===== config.mk =====
export PLATFORM = ihp-sg13g2
export DESIGN_NAME = uart_bus_ctrl
export DESIGN_NICKNAME = d
export VERILOG_FILES = /design/src/rtl/uart_bus_ctrl.sv
export SDC_FILE = /design/constraint.sdc
export NUM_CORES = 1
export LEC_CHECK = 0
export ABC_AREA = 1
export BUFFER_PORTS_ARGS = -buffer_cell sg13g2_buf_2
export CORE_ASPECT_RATIO = 0.75
export CORE_MARGIN = 24
export CORE_UTILIZATION = 55
export DETAILED_ROUTE_END_ITERATION = 6
export GPL_TIMING_DRIVEN = 0
export PLACE_DENSITY_LB_ADDON = 0.25
export SYNTH_ARGS = -nofsm -noshare
export SYNTH_HDL_FRONTEND = slang
export SYNTH_SLANG_ARGS = --single-unit

===== constraint.sdc =====
create_clock -name clk -period 1.84 [get_ports clk]
set_input_delay 0.092 -clock clk [delete_from_list [all_inputs] [get_ports clk]]
set_output_delay 0.092 -clock clk [all_outputs]
set_load 0.01 [all_outputs]

===== src/rtl/uart_bus_ctrl.sv =====
// Memory-mapped UART: 8-deep TX/RX byte FIFOs, serializer/deserializer sharing one
// baud divider setting, combinational read data and a level RX interrupt.
//
// state    | meaning
// TX_IDLE  | line high, pops the next byte when the TX FIFO holds one
// TX_START | start bit (0) for one bit time
// TX_DATA  | eight data bits, LSB first
// TX_STOP  | stop bit (1) for one bit time
// RX_IDLE  | waiting for a synchronized low on uart_rx
// RX_START | half-bit delay, then confirm the start bit or reject a glitch
// RX_DATA  | eight samples one bit time apart, LSB first
// RX_STOP  | stop-bit sample: push the byte or flag a framing error
// RX_WAIT  | after a framing error, wait for the line to return high
module uart_bus_ctrl #(
    parameter int CLK_DIV = 5208,
    parameter int FIFO_AW = 3
) (
    input  logic        clk,
    input  logic        reset,
    input  logic [31:0] addr,
    input  logic        rd,
    input  logic        wr,
    input  logic [31:0] wdata,
    output logic [31:0] rdata,
    input  logic        uart_rx,
    output logic        uart_tx,
    output logic        irq
);
    localparam int CW = $clog2(CLK_DIV);
    localparam int PW = FIFO_AW + 1;
    localparam logic [CW-1:0] BIT_LAST  = CW'(CLK_DIV - 1);
    localparam logic [CW-1:0] HALF_LAST = CW'(CLK_DIV / 2 - 1);

    typedef enum logic [1:0] {TX_IDLE, TX_START, TX_DATA, TX_STOP} tx_state_t;
    typedef enum logic [2:0] {RX_IDLE, RX_START, RX_DATA, RX_STOP, RX_WAIT} rx_state_t;

    tx_state_t     tx_state_q, tx_state_d;
    rx_state_t     rx_state_q, rx_state_d;
    logic [CW-1:0] tx_cnt_q, tx_cnt_d, rx_cnt_q, rx_cnt_d;
    logic [2:0]    tx_bit_q, tx_bit_d, rx_bit_q, rx_bit_d;
    logic [7:0]    tx_shift_q, tx_shift_d, rx_shift_q, rx_shift_d;
    logic [PW-1:0] tx_wptr_q, tx_wptr_d, tx_rptr_q, tx_rptr_d;
    logic [PW-1:0] rx_wptr_q, rx_wptr_d, rx_rptr_q, rx_rptr_d;
    logic [7:0]    tx_mem_q [2**FIFO_AW];
    logic [7:0]    rx_mem_q [2**FIFO_AW];
    logic          tx_out_q, tx_out_d;
    logic          rx_s1_q, rx_s2_q;
    logic          rx_ie_q, rx_ie_d, rx_ovr_q, rx_ovr_d, frame_err_q, frame_err_d, irq_q, irq_d;
    logic          tx_full, tx_empty, rx_full, rx_empty;
    logic          tx_push, tx_pop, rx_push, rx_pop, rx_stop_ok, rx_stop_bad;
    logic          wr_txdata, rd_rxdata, rd_status, wr_ctrl;
    logic          unused_bits;

    assign unused_bits = ^{addr[31:4], addr[1:0], wdata[31:8]};

    assign wr_txdata = wr && (addr[3:2] == 2'd0);
    assign rd_rxdata = rd && (addr[3:2] == 2'd1);
    assign rd_status = rd && (addr[3:2] == 2'd2);
    assign wr_ctrl   = wr && (addr[3:2] == 2'd3);

    assign tx_empty = (tx_wptr_q == tx_rptr_q);
    assign tx_full  = (tx_wptr_q == {~tx_rptr_q[FIFO_AW], tx_rptr_q[FIFO_AW-1:0]});
    assign rx_empty = (rx_wptr_q == rx_rptr_q);
    assign rx_full  = (rx_wptr_q == {~rx_rptr_q[FIFO_AW], rx_rptr_q[FIFO_AW-1:0]});

    // A push into a full FIFO is accepted only when a pop frees the slot in the same cycle.
    assign tx_push = wr_txdata && (!tx_full || tx_pop);
    assign rx_pop  = rd_rxdata && !rx_empty;
    assign rx_push = rx_stop_ok && (!rx_full || rx_pop);

    assign tx_wptr_d = tx_wptr_q + PW'(tx_push);
    assign tx_rptr_d = tx_rptr_q + PW'(tx_pop);
    assign rx_wptr_d = rx_wptr_q + PW'(rx_push);
    assign rx_rptr_d = rx_rptr_q + PW'(rx_pop);

    // A new error event wins over a same-cycle STATUS read so it is never lost.
    assign rx_ovr_d    = (rx_ovr_q && !rd_status) || (rx_stop_ok && rx_full && !rx_pop);
    assign frame_err_d = (frame_err_q && !rd_status) || rx_stop_bad;
    assign rx_ie_d     = wr_ctrl ? wdata[0] : rx_ie_q;
    assign irq_d       = rx_ie_q && !rx_empty;

    always_ff @(posedge clk or posedge reset) begin
        if (reset) begin
            tx_state_q  <= TX_IDLE;
            rx_state_q  <= RX_IDLE;
            tx_cnt_q    <= '0;
            rx_cnt_q    <= '0;
            tx_bit_q    <= '0;
            rx_bit_q    <= '0;
            tx_shift_q  <= '0;
            rx_shift_q  <= '0;
            tx_wptr_q   <= '0;
            tx_rptr_q   <= '0;
            rx_wptr_q   <= '0;
            rx_rptr_q   <= '0;
            tx_out_q    <= 1'b1;
            rx_s1_q     <= 1'b1;
            rx_s2_q     <= 1'b1;
            rx_ie_q     <= 1'b0;
            rx_ovr_q    <= 1'b0;
            frame_err_q <= 1'b0;
            irq_q       <= 1'b0;
        end else begin
            tx_state_q  <= tx_state_d;
            rx_state_q  <= rx_state_d;
            tx_cnt_q    <= tx_cnt_d;
            rx_cnt_q    <= rx_cnt_d;
            tx_bit_q    <= tx_bit_d;
            rx_bit_q    <= rx_bit_d;
            tx_shift_q  <= tx_shift_d;
            rx_shift_q  <= rx_shift_d;
            tx_wptr_q   <= tx_wptr_d;
            tx_rptr_q   <= tx_rptr_d;
            rx_wptr_q   <= rx_wptr_d;
            rx_rptr_q   <= rx_rptr_d;
            tx_out_q    <= tx_out_d;
            rx_s1_q     <= uart_rx;
            rx_s2_q     <= rx_s1_q;
            rx_ie_q     <= rx_ie_d;
            rx_ovr_q    <= rx_ovr_d;
            frame_err_q <= frame_err_d;
            irq_q       <= irq_d;
        end
    end

    always_ff @(posedge clk) begin
        if (tx_push) tx_mem_q[tx_wptr_q[FIFO_AW-1:0]] <= wdata[7:0];
        if (rx_push) rx_mem_q[rx_wptr_q[FIFO_AW-1:0]] <= rx_shift_q;
    end

    always_comb begin
        tx_state_d = tx_state_q;
        tx_cnt_d   = tx_cnt_q;
        tx_bit_d   = tx_bit_q;
        tx_shift_d = tx_shift_q;
        tx_pop     = 1'b0;
        case (tx_state_q)
            TX_IDLE: if (!tx_empty) begin
                tx_pop     = 1'b1;
                tx_shift_d = tx_mem_q[tx_rptr_q[FIFO_AW-1:0]];
                tx_cnt_d   = BIT_LAST;
                tx_state_d = TX_START;
            end
            TX_START: if (tx_cnt_q == '0) begin
                tx_cnt_d   = BIT_LAST;
                tx_bit_d   = 3'd0;
                tx_state_d = TX_DATA;
            end else tx_cnt_d = tx_cnt_q - CW'(1);
            TX_DATA: if (tx_cnt_q == '0) begin
                tx_cnt_d   = BIT_LAST;
                tx_shift_d = {1'b0, tx_shift_q[7:1]};
                tx_bit_d   = tx_bit_q + 3'd1;
                if (tx_bit_q == 3'd7) tx_state_d = TX_STOP;
            end else tx_cnt_d = tx_cnt_q - CW'(1);
            TX_STOP: if (tx_cnt_q == '0) tx_state_d = TX_IDLE;
                     else tx_cnt_d = tx_cnt_q - CW'(1);
            default: tx_state_d = TX_IDLE;
        endcase
    end

    always_comb begin
        rx_state_d  = rx_state_q;
        rx_cnt_d    = rx_cnt_q;
        rx_bit_d    = rx_bit_q;
        rx_shift_d  = rx_shift_q;
        rx_stop_ok  = 1'b0;
        rx_stop_bad = 1'b0;
        case (rx_state_q)
            RX_IDLE: if (!rx_s2_q) begin
                rx_cnt_d   = HALF_LAST;
                rx_state_d = RX_START;
            end
            RX_START: if (rx_cnt_q == '0) begin
                if (rx_s2_q) rx_state_d = RX_IDLE;
                else begin
                    rx_cnt_d   = BIT_LAST;
                    rx_bit_d   = 3'd0;
                    rx_state_d = RX_DATA;
                end
            end else rx_cnt_d = rx_cnt_q - CW'(1);
            RX_DATA: if (rx_cnt_q == '0) begin
                rx_cnt_d   = BIT_LAST;
                rx_shift_d = {rx_s2_q, rx_shift_q[7:1]};
                rx_bit_d   = rx_bit_q + 3'd1;
                if (rx_bit_q == 3'd7) rx_state_d = RX_STOP;
            end else rx_cnt_d = rx_cnt_q - CW'(1);
            RX_STOP: if (rx_cnt_q == '0) begin
                if (rx_s2_q) begin
                    rx_stop_ok = 1'b1;
                    rx_state_d = RX_IDLE;
                end else begin
                    rx_stop_bad = 1'b1;
                    rx_state_d  = RX_WAIT;
                end
            end else rx_cnt_d = rx_cnt_q - CW'(1);
            RX_WAIT: if (rx_s2_q) rx_state_d = RX_IDLE;
            default: rx_state_d = RX_IDLE;
        endcase
    end

    always_comb begin
        tx_out_d = 1'b1;
        case (tx_state_q)
            TX_START: tx_out_d = 1'b0;
            TX_DATA:  tx_out_d = tx_shift_q[0];
            default:  tx_out_d = 1'b1;
        endcase
        rdata = '0;
        if (rd) begin
            case (addr[3:2])
                2'd1:    if (!rx_empty) rdata = {24'b0, rx_mem_q[rx_rptr_q[FIFO_AW-1:0]]};
                2'd2:    rdata = {27'b0, frame_err_q, rx_ovr_q, !rx_empty,
                                  tx_empty && (tx_state_q == TX_IDLE), tx_full};
                2'd3:    rdata = {31'b0, rx_ie_q};
                default: rdata = '0;
            endcase
        end
    end

    assign uart_tx = tx_out_q;
    assign irq     = irq_q;
endmodule

* Yosys cells after proc, flatten, opt, wreduce, memory -nomap -nowiden
Memories as Yosys holds them, arrays and structs flattened. Index checks and enable logic that the tools add are counted.
Storage, ports and cells: bits of input ports 69, memory bits (writable) 128, register bits after elaboration 76, output and inout port bits 34, memories kept 2, logic and storage cells 153
Cells by class: bitwise logic cells 2, muxes and demuxes 51, eq/ne operators 31, reductions and logical operators 40, add/subtract/negate cells 8
Memory list:
- rx_mem_q | words 8, bits a word 8, rd ports 1, clocked after memory_dff 0, write ports 1, RTL line 45 | logic [7:0] rx_mem_q [2**FIFO_AW];
- tx_mem_q | words 8, bits a word 8, rd ports 1, clocked after memory_dff 0, write ports 1, RTL line 44 | logic [7:0] tx_mem_q [2**FIFO_AW];
Operators by type and width (number):
- two-way mux 13 bit | 8
- one-hot mux 32 bit (3 select lines) | 1
- one-hot mux 13 bit (4 select lines) | 1
- one-hot mux 13 bit (3 select lines) | 1
- two-way mux 3 bit | 12
- two-way mux 32 bit | 1
- != test 2 bit, second input constant | 14
- logical NOT 13 bit | 2
- subtractor 13 x 1 -> 13 bit, second input constant | 2
- two-way mux 8 bit | 3
- adder 4 x 1 -> 4 bit | 4
- equality test 4 bit | 4
- one-hot mux 8 bit (2 select lines) | 1
- one-hot mux 3 bit (5 select lines) | 1
- logical AND 1 bit | 13
- two-way mux 1 bit | 12
- two-way mux 2 bit | 6
- one-hot mux 3 bit (2 select lines) | 2
- equality test 3 bit, second input constant | 3
- equality test 2 bit, second input constant | 4
- one-hot mux 2 bit (4 select lines) | 1
- AND reduction 4 bit | 2
- adder 3 x 1 -> 3 bit, second input constant | 2
- equality test 3 x 2 -> 1 bit, second input constant | 2
- 16 further kinds | 30

* Logic depth before layout (Yosys ltp)
Gate-level depths: netlist (run 1).
word-level depth 7, gate-level depth with buffers 13, mapped depth without buffers 12

* Worst setup path before layout (run 1)
No wires, ideal clock.
path type register -> register, from register rx_cnt_q[0], to register rx_wptr_q[3], stages on the path, launching flop included 13, required time 1717 ps, buffers on the path 3, clock period less this slack 1565 ps, path slack 275 ps, data arrival time 1443 ps, setup time 123 ps, cell sequence dfrbpq_1 -> nor3_2 -> nand2_1 -> nor2_1 -> nand2_1 -> nor3_2 -> nand3_1 -> buf_2 -> nor3_2 -> nand3_1 -> buf_4 -> buf_4 -> xnor2_1
On the way: word-level cells in the longest chain between the ends 5
Ends and longest elaborated chain:
- start, declared | RTL line 39 | logic [CW-1:0] tx_cnt_q, tx_cnt_d, rx_cnt_q, rx_cnt_d;
- start signal, assigned | RTL line 107 | rx_cnt_q <= rx_cnt_d;
- logical NOT 13 bit | RTL line 187 | RX_STOP: if (rx_cnt_q == '0) begin
- two-way mux 1 bit | RTL line 187
- two-way mux 1 bit | RTL line 168 | case (rx_state_q)
- logical AND 1 bit | RTL line 69 | assign rx_push = rx_stop_ok && (!rx_full || rx_pop);
- adder 4 x 1 -> 4 bit | RTL line 73 | assign rx_wptr_d = rx_wptr_q + PW'(rx_push);
- via rx_wptr_d[3] | RTL line 43 | logic [PW-1:0] rx_wptr_q, rx_wptr_d, rx_rptr_q, rx_rptr_d;
- end signal, assigned | RTL line 114 | rx_wptr_q <= rx_wptr_d;
- end, declared | RTL line 43
The timed path passes the listed nets, and every way through them passes these cells. A chain may end at the register's enable or synchronous reset.

* Final worst setup path (run 1)
from register rx_cnt_q[0], to register rx_cnt_q[3]
On the way: word-level cells in the longest chain between the ends 3, elaborated cells between the ends (all ways) 9, classes of those cells add/sub (1); eq/ne (2); mux (4); reduce/logical (2)
Ends and longest elaborated chain (RTL line):
- subtractor 13 x 1 -> 13 bit or logical NOT 13 bit (tied branches)
- two-way mux 13 bit (tied with other cells) | 187
- one-hot mux 13 bit (4 select lines) or AND reduction 4 bit (tied branches)
Several ways; a longest one is shown, not always the timed one. The select of a mux whose other input is x is not followed.

==> summary.txt, run 1 <==
Yosys
  – Mean area per synthesized cell: 15.4 µm²
  – Area leader, netlist: dfrbpq_1
  – Post-synth top cells: o21ai_1 (262), nand2_1 (206), dfrbpq_1 (204), inv_1 (118), nor2_1 (69)
  – Mapped Cells: 1183
  – Seq/Total Area, Yosys: 54.9%
  – Most common cell in the netlist: o21ai_1
  – Number of synthesis warnings: 1
  – Unique masters post-synth: 32
  – Area of the mapped netlist: 18200 µm²
  – Flops & latches, synth: 204
  – Yosys top cell area share: 54.9%
  – Top area cells in the synthesized netlist: dfrbpq_1 (55%), o21ai_1 (13%), nand2_1 (8.2%), inv_1 (3.5%), a21oi_1 (3.2%)
  – Predominant post-synthesis flop cell: dfrbpq_1

Layout
  – Share of cells above drive strength 1: 11.0%
  – Fillcell total: 1519
  – Post-route insts no fill: 1556
  – Final Instance Area: 22400 µm²
  – Layout area overhead: 23.3%
  – Core Util, Final: 69.0%
  – Nets: 1624
  – Antenna Cells: 0

Timing
  – Final count of pins violating max slew: 0
  – Relative slew slack: 87.7%
  – Max Clock Skew: 0.0170 ns
  – Hold Vio Cnt, Final: 0
  – Final period utilization: 105%
  – Worst Tran Pin Value: 0.309 ns
  – Peak Freq: 519 MHz
  – Worst setup margin: -0.0867 ns
  – Max-fanout violation count: 0
  – Total negative slack: -0.106 ns
  – Count of final setup violators: 2
  – Tmin final: 1.93 ns

Worst setup path
  – Type of origin of the critical path: register
  – Critical path origin: rx_cnt_q[0]$_DFFE_PP0P_
  – Reg2Reg Setup Slack: -0.09 ns
  – RR Endpoint: rx_cnt_q[3]$_DFFE_PP0P_
  – CP max-delay cell: dfrbpq_2
  – Crit-path max FO: 3
  – Reg-to-Reg Start: rx_cnt_q[0]$_DFFE_PP0P_
  – CP arrival: 2.09 ns
  – Most common cell type on the critical path: buf_1
  – Slowest cell delay on critical path: 0.19 ns
  – Critical Path End Type: register
  – Critical path class: register to register
  – Cells on worst reg2reg path: 21
  – Data required time at the worst endpoint: 2.00 ns
  – CP Cell Sequence: nor3_2 -> buf_1 -> buf_1 -> buf_1 -> buf_1 -> buf_1 -> buf_1 -> buf_1 -> buf_1 -> buf_1 -> buf_1 -> buf_1 -> buf_1 -> buf_1 -> buf_1 -> buf_1 -> buf_1 -> buf_1 -> nor2_1 -> o21ai_1 -> a22oi_1

Die
  – CORE AREA: 32500 µm²
  – Well tap count: 0
  – Row count: 41
  – Die area: 53000 µm²
  – Initial Utilization: 56.0%
  – Die W: 258 µm
  – Num ports: 103
  – Die H: 206 µm

Drt
  – WL/cell: 24.0 µm
  – Metal2 WL: 17600 µm
  – DR DRC count: 0
  – WL final: 37400 µm
  – Via count: 8757
  – Number of iterations in the first detailed-routing pass: 4
  – Metal3 Wirelength: 18600 µm
  – Vias/cell: 5.63
  – DR WL Metal4: 1110 µm
  – Initial drt markers: 427
  – DRT antenna net count: 0

GRT
  – First-pass GRT wire length: 56400 µm
  – Largest net degree at the start of global routing: 9
  – GRT Util Overall: 8.89%
  – Antenna violations before repair: 0
  – GR Overflow Total: 0
  – Vias in the first global route: 8747

Job
  – MaxCap Viol Count: 0

Clock tree
  – Worst-Skew Late Latency: 0.31 ns
  – CTS Buf Count: 31
  – # clock sinks: 204
  – Htree depth: 2
  – CTS tree: built
  – Root Buffer: buf_8
  – Max clock buf depth: 3
  – Reg clk slew, reported paths: 0.03 ns

Placement
  – DP Wirelength: 26500 µm
  – Placed inst area: 20000 µm²
  – Placed insts: 1425
  – Port bufs: 24
  – Routability cong.: 0.501

Outcome
  – Failing checks: negative setup slack
  – Status: complete, but fails checks

Hold path
  – Worst hold start: wr
  – Worst min path class: input port to register
  – Min-Delay Path Depth: 3
  – Worst hold path endpoint: rx_ie_q$_DFFE_PP0P_

Power
  – Peak supply drop: 12000 µV
  – Leak: 770 nW
  – PwrDens: 576 nW/µm²
worst max path at each step:
| stage | slack, ns | endpoint | depth (start not counted) |
|---|---|---|---|
| after global routing | -0.17 | rx_cnt_q[3]$_DFFE_PP0P_ | 21 |
| after CTS | -0.03 | rx_wptr_q[0]$_DFF_PP0_ | 18 |
| after floorplan | 0.22 | frame_err_q$_DFF_PP0_ | 1 |
| final | -0.09 | rx_cnt_q[3]$_DFFE_PP0P_ | 21 |
| after detailed placement | -0.27 | rx_wptr_q[3]$_DFF_PP0_ | 13 |
| after global placement | -0.34 | tx_wptr_q[3]$_DFF_PP0_ | 2 |
per-layer routing:
| layer | vias up | share of wire [%] | global-route usage [%] |
|---|---|---|---|
| Metal3 | 201 | 50 | 16.6 |
| Metal2 | 3971 | 47 | 19.2 |
| Metal5 | - | 0.048 | 0 |
| Metal4 | 2 | 3.0 | 0 |
| Metal1 | 4583 | - | - |
kinds of logic (layout without fill, tap and decap cells):
logic type	after synthesis	in the layout	share of synthesized area, %
and+or+nand+nor	406	406	17.9
AOI/OAI and AO/OA	340	340	17.1
DFF	204	204	54.9
buffers and inverters	204	427	7.79
xor gates and xnor gates	27	27	2.15
other	2	152	0.0798
cells in the final DEF (no fill, tap or decap):
master,count
a21o_1,2
inv_8,1
nand3b_1,1
nor3_2,7
o21ai_1,262
nor2_2,6
a21oi_2,2
nand3_1,41
nor3_1,4
tiehi,128
nand4_1,1
nand2_1,198
a21oi_1,64
nor2b_2,2
xor2_1,5
nand2_2,20
dlygate4sd2_1,1
buf_2,63
buf_16,29
inv_2,3
inv_4,1
buf_8,14
inv_1,117
buf_4,20
a22oi_1,10
xnor2_1,22
nand2b_1,45
dfrbpq_2,3
tielo,24
nor4_1,1
dlygate4sd3_1,1
dfrbpq_1,201
buf_1,177
nor2_1,66
nor2b_1,5
and2_1,9
cell type report:
class                           count  area, µm²  area share, %
Clock inverter                      1       10.9         0.0485
Inverter                          121        677           3.02
Timing Repair Buffer              194       1700           7.58
Clock buffer                       33       1390           6.18
Buffer                             78        735           3.27
Tie cell                          152       1100           4.92
Multi-Input combinational cell    773       6830           30.4
Sequential cell                   204      10000           44.6
stage by stage:
stage                     hold WS, ns  total power [mW]  setup slack (ns)
after floorplan                 0.143              8.47             0.219
after global placement          0.191              8.91            -0.340
after detailed placement        0.186              9.04            -0.269
after CTS                    0.000411              12.8           -0.0286
after global routing           0.0125              13.4            -0.173
final                          0.0193              12.9           -0.0867
where the power goes:
part           internal (mW)  switching, mW  total [mW]
combinational          0.786           1.23        2.02
clock                   2.40           1.30        3.70
sequential              6.94          0.271        7.21
total                   10.1           2.80        12.9
critical path: cells and delay by family, from the launching register on:
kind | cells | cell delay, ns
compound gates | 2 | 0.16
buf+inv | 17 | 1.25
flops | 1 | 0.19
simple gates | 2 | 0.17
what timing repair did:
| item | 4_1_cts | 5_1_grt |
|---|---|---|
| endpoints found under the setup margin | 137 | 153 |
| setup buffers | 41 | 73 |
| hold buffers | 1 | 0 |
| endpoints found under the hold margin | 1 | 0 |
| resized for setup | 26 | 56 |
| pin swaps | 10 | 17 |
| gates cloned | 0 | 0 |
state kept, by name (all words and copies together) (netlist names), 2 cells and up:
signal / count
rx_state_q: 3
tx_wptr_q: 4
tx_cnt_q: 13
rx_mem_q: 64
rx_cnt_q: 13
tx_bit_q: 3
tx_mem_q: 64
tx_rptr_q: 4
tx_shift_q: 8
rx_wptr_q: 4
rx_bit_q: 3
rx_shift_q: 8
tx_state_q: 2
rx_rptr_q: 4
No activity file was read; power rests on OpenSTA's default activity.
==> run 2, diff against run 1 <==
--- a/config.mk
+++ b/config.mk
@@ -13,6 +13,7 @@
 export DETAILED_ROUTE_END_ITERATION = 6
 export GPL_TIMING_DRIVEN = 0
 export PLACE_DENSITY_LB_ADDON = 0.25
+export REMOVE_ABC_BUFFERS = 1
 export SYNTH_ARGS = -nofsm -noshare
 export SYNTH_HDL_FRONTEND = slang
 export SYNTH_SLANG_ARGS = --single-unit
==> run 2 against run 1 <==
The flow now finishes without violations; clock-buffer cell count unchanged; utilization decreased by 3.1 points; sequential share of layout area increased by 2.1 points; setup slack improved by 0.14 ns.
==> summary.txt, run 2 (synthesis results as in run 1) <==
Outcome
  – Status: complete, no violations (was complete, but fails checks)

GRT
  – First-pass GRT wire length: 52900 µm (was 56400 µm)
  – GRT Util Overall: 8.29% (was 8.89%)
  – Vias in the first global route: 8112 (was 8747)
  – Largest net degree at the start of global routing: 9 (unchanged)
  – Antenna violations before repair: 0 (unchanged)
  – GR Overflow Total: 0 (unchanged)

Hold path
  – Worst min path class: input port to register (unchanged)

Power
  – Leak: 825 nW (was 770 nW)
  – PwrDens: 595 nW/µm² (was 576 nW/µm²)
  – Total power: 12.7 mW (was 12.9 mW)
  – Peak supply drop: 17100 µV (was 12000 µV)

Job
  – MaxCap Viol Count: 0 (unchanged)

Layout
  – Fillcell total: 1556 (was 1519)
  – Most frequent cells in the layout: o21ai_1 (262), nand2_1 (203), dfrbpq_1 (199), tiehi (128), inv_1 (115) (was o21ai_1 (262), dfrbpq_1 (201), nand2_1 (198), buf_1 (177), tiehi (128))
  – Post-route insts no fill: 1442 (was 1556)
  – Layout area overhead: 17.8% (was 23.3%)
  – Final Instance Area: 21400 µm² (was 22400 µm²)
  – Nets: 1510 (was 1624)
  – Most common cell after layout, fill and taps aside: o21ai_1 (unchanged)
  – Antenna Cells: 0 (unchanged)
  – Share of cells above drive strength 1: 9.92% (was 11.0%)

Drt
  – Vias/cell: 5.79 (was 5.63)
  – WL/cell: 23.8 µm (was 24.0 µm)
  – WL final: 34300 µm (was 37400 µm)
  – DR DRC count: 0 (unchanged)
  – Via count: 8343 (was 8757)
  – DRT antenna net count: 0 (unchanged)
  – Number of iterations in the first detailed-routing pass: 4 (unchanged)
  – Initial drt markers: 370 (was 427)

Die
  – Die H: 206 µm (unchanged)
  – Die W: 258 µm (unchanged)
  – Num ports: 103 (unchanged)
  – CORE AREA: 32500 µm² (unchanged)
  – Row count: 41 (unchanged)
  – Well tap count: 0 (unchanged)
  – Die area: 53000 µm² (unchanged)
  – Initial Utilization: 56.0% (unchanged)

Worst setup path
  – Critical Path End Type: register (unchanged)
  – CP arrival: 1.94 ns (was 2.09 ns)
  – CP bufs+invs: 4 (was 17)
  – Critical path class: register to register (unchanged)
  – CP max-delay cell: dfrbpq_1 (was dfrbpq_2)
  – Slowest cell delay on critical path: 0.20 ns (was 0.19 ns)
  – CP Cell Sequence: nor3_2 -> nand2_2 -> nor2_2 -> nand2_2 -> nor3_2 -> nand3_1 -> buf_4 -> nor3_2 -> buf_1 -> buf_1 -> nand2_2 -> buf_2 -> o21ai_1 (was nor3_2 -> buf_1 -> buf_1 -> buf_1 -> buf_1 -> buf_1 -> buf_1 -> buf_1 -> buf_1 -> buf_1 -> buf_1 -> buf_1 -> buf_1 -> buf_1 -> buf_1 -> buf_1 -> buf_1 -> buf_1 -> nor2_1 -> o21ai_1 -> a22oi_1)
  – Data required time at the worst endpoint: 1.99 ns (was 2.00 ns)
  – Crit-path max FO: 8 (was 3)
  – Crit path max-delay family: simple AND/OR/NAND/NOR gates (was buffers and inverters)
  – Type of origin of the critical path: register (unchanged)

Placement
  – DP Wirelength: 24900 µm (was 26500 µm)
  – Placed inst area: 19500 µm² (was 20000 µm²)
  – Placed insts: 1375 (was 1425)
  – Port bufs: 24 (unchanged)
  – Routability cong.: 0.492 (was 0.501)

Timing
  – Peak Freq: 559 MHz (was 519 MHz)
  – Worst Tran Pin Value: 0.261 ns (was 0.309 ns)
  – Tmin final: 1.79 ns (was 1.93 ns)
  – Relative slew slack: 89.6% (was 87.7%)
  – Max-fanout violation count: 0 (unchanged)
  – Count of final setup violators: 0 (was 2)
  – Hold Vio Cnt, Final: 0 (unchanged)
  – Final count of pins violating max slew: 0 (unchanged)
  – RSZ-0062 raised after global routing: true
  – Max Clock Skew: 0.0134 ns (was 0.0170 ns)
  – Final period utilization: 97.3% (was 105%)
  – Worst hold slack: 0.0269 ns (was 0.0193 ns)

Clock tree
  – Root Buffer: buf_8 (unchanged)
  – CTS Buf Count: 31 (unchanged)
  – # clock sinks: 204 (unchanged)
  – Reg clk slew, reported paths: 0.03 ns (about the same)
  – Max clock buf depth: 3 (unchanged)
  – CTS tree: built (unchanged)
  – Worst-Skew Late Latency: 0.30 ns (was 0.31 ns)
  – Htree depth: 2 (unchanged)
==> run 2: worst paths after layout <==
path | start | slack (ns) | cells past startpoint | end
max | rx_cnt_q[2]$_DFFE_PP0P_ | 0.05 | 13 | rx_mem_q[5][7]$_DFFE_PP_
min | wr | 0.03 | 3 | rx_ie_q$_DFFE_PP0P_
max reg2reg | rx_cnt_q[2]$_DFFE_PP0P_ | 0.05 | 13 | rx_mem_q[5][7]$_DFFE_PP_
min reg2reg | rx_s1_q$_DFF_PP1_ | 0.19 | 0 | rx_s2_q$_DFF_PP1_
max in group asynchronous | reset | 1.08 | 5 | rx_cnt_q[2]$_DFFE_PP0P_
min in group asynchronous | reset | 0.22 | 3 | rx_shift_q[2]$_DFFE_PP0P_
==> run 2: worst reg2reg max path, delay by kind of cell, from the launching register on <==
family / cells / stage delay [ns]
flip-flops: 1 / 0.20
buffers and inverters: 4 / 0.45
AND/OR/NAND/NOR: 8 / 0.84
AO/OA/AOI/OAI: 1 / 0.14
==> run 2: repair_timing <==
item,CTS,global route
hold buffers,2,0
setup buffers,18,19
endpoints found under the hold margin,2,0
resized for setup,35,42
pin swaps,13,15
endpoints found under the setup margin,154,124
==> run 2: area by class of cell <==
cell class                      count  area (µm²)  area share (%)
Clock buffer                       33        1390            6.47
Timing Repair Buffer              158        1440            6.72
Inverter                          121         680            3.17
Multi-Input combinational cell    773        6810            31.8
Clock inverter                      1        10.9          0.0508
Sequential cell                   204       10000            46.7
Tie cell                          152        1100            5.15
==> run 2: power breakdown <==
| part | switching [mW] | internal [mW] |
|---|---|---|
| sequential | 0.297 | 6.94 |
| clock | 1.29 | 2.40 |
| combinational | 1.11 | 0.705 |
| total | 2.70 | 10.0 |
==> run 2: through the flow <==
stage	util [%]	TNS, ns	setup WS, ns
CTS	65.1	0	0.0130
global placement	57.7	-86.56	-0.617
detailed placement	60.0	-28.71	-0.595
global route	65.9	-0.221	-0.0633
finish	65.9	0	0.0496
floorplan	-	-0.537	-0.0902
==> run 2: per-layer routing <==
layer   global-route usage [%]  wire (µm)  up-vias
Metal3                    13.5      15200      206
Metal5                       0         20        -
Metal4                       0       1090        3
Metal1                       -          -     4354
Metal2                    20.4      18000     3780
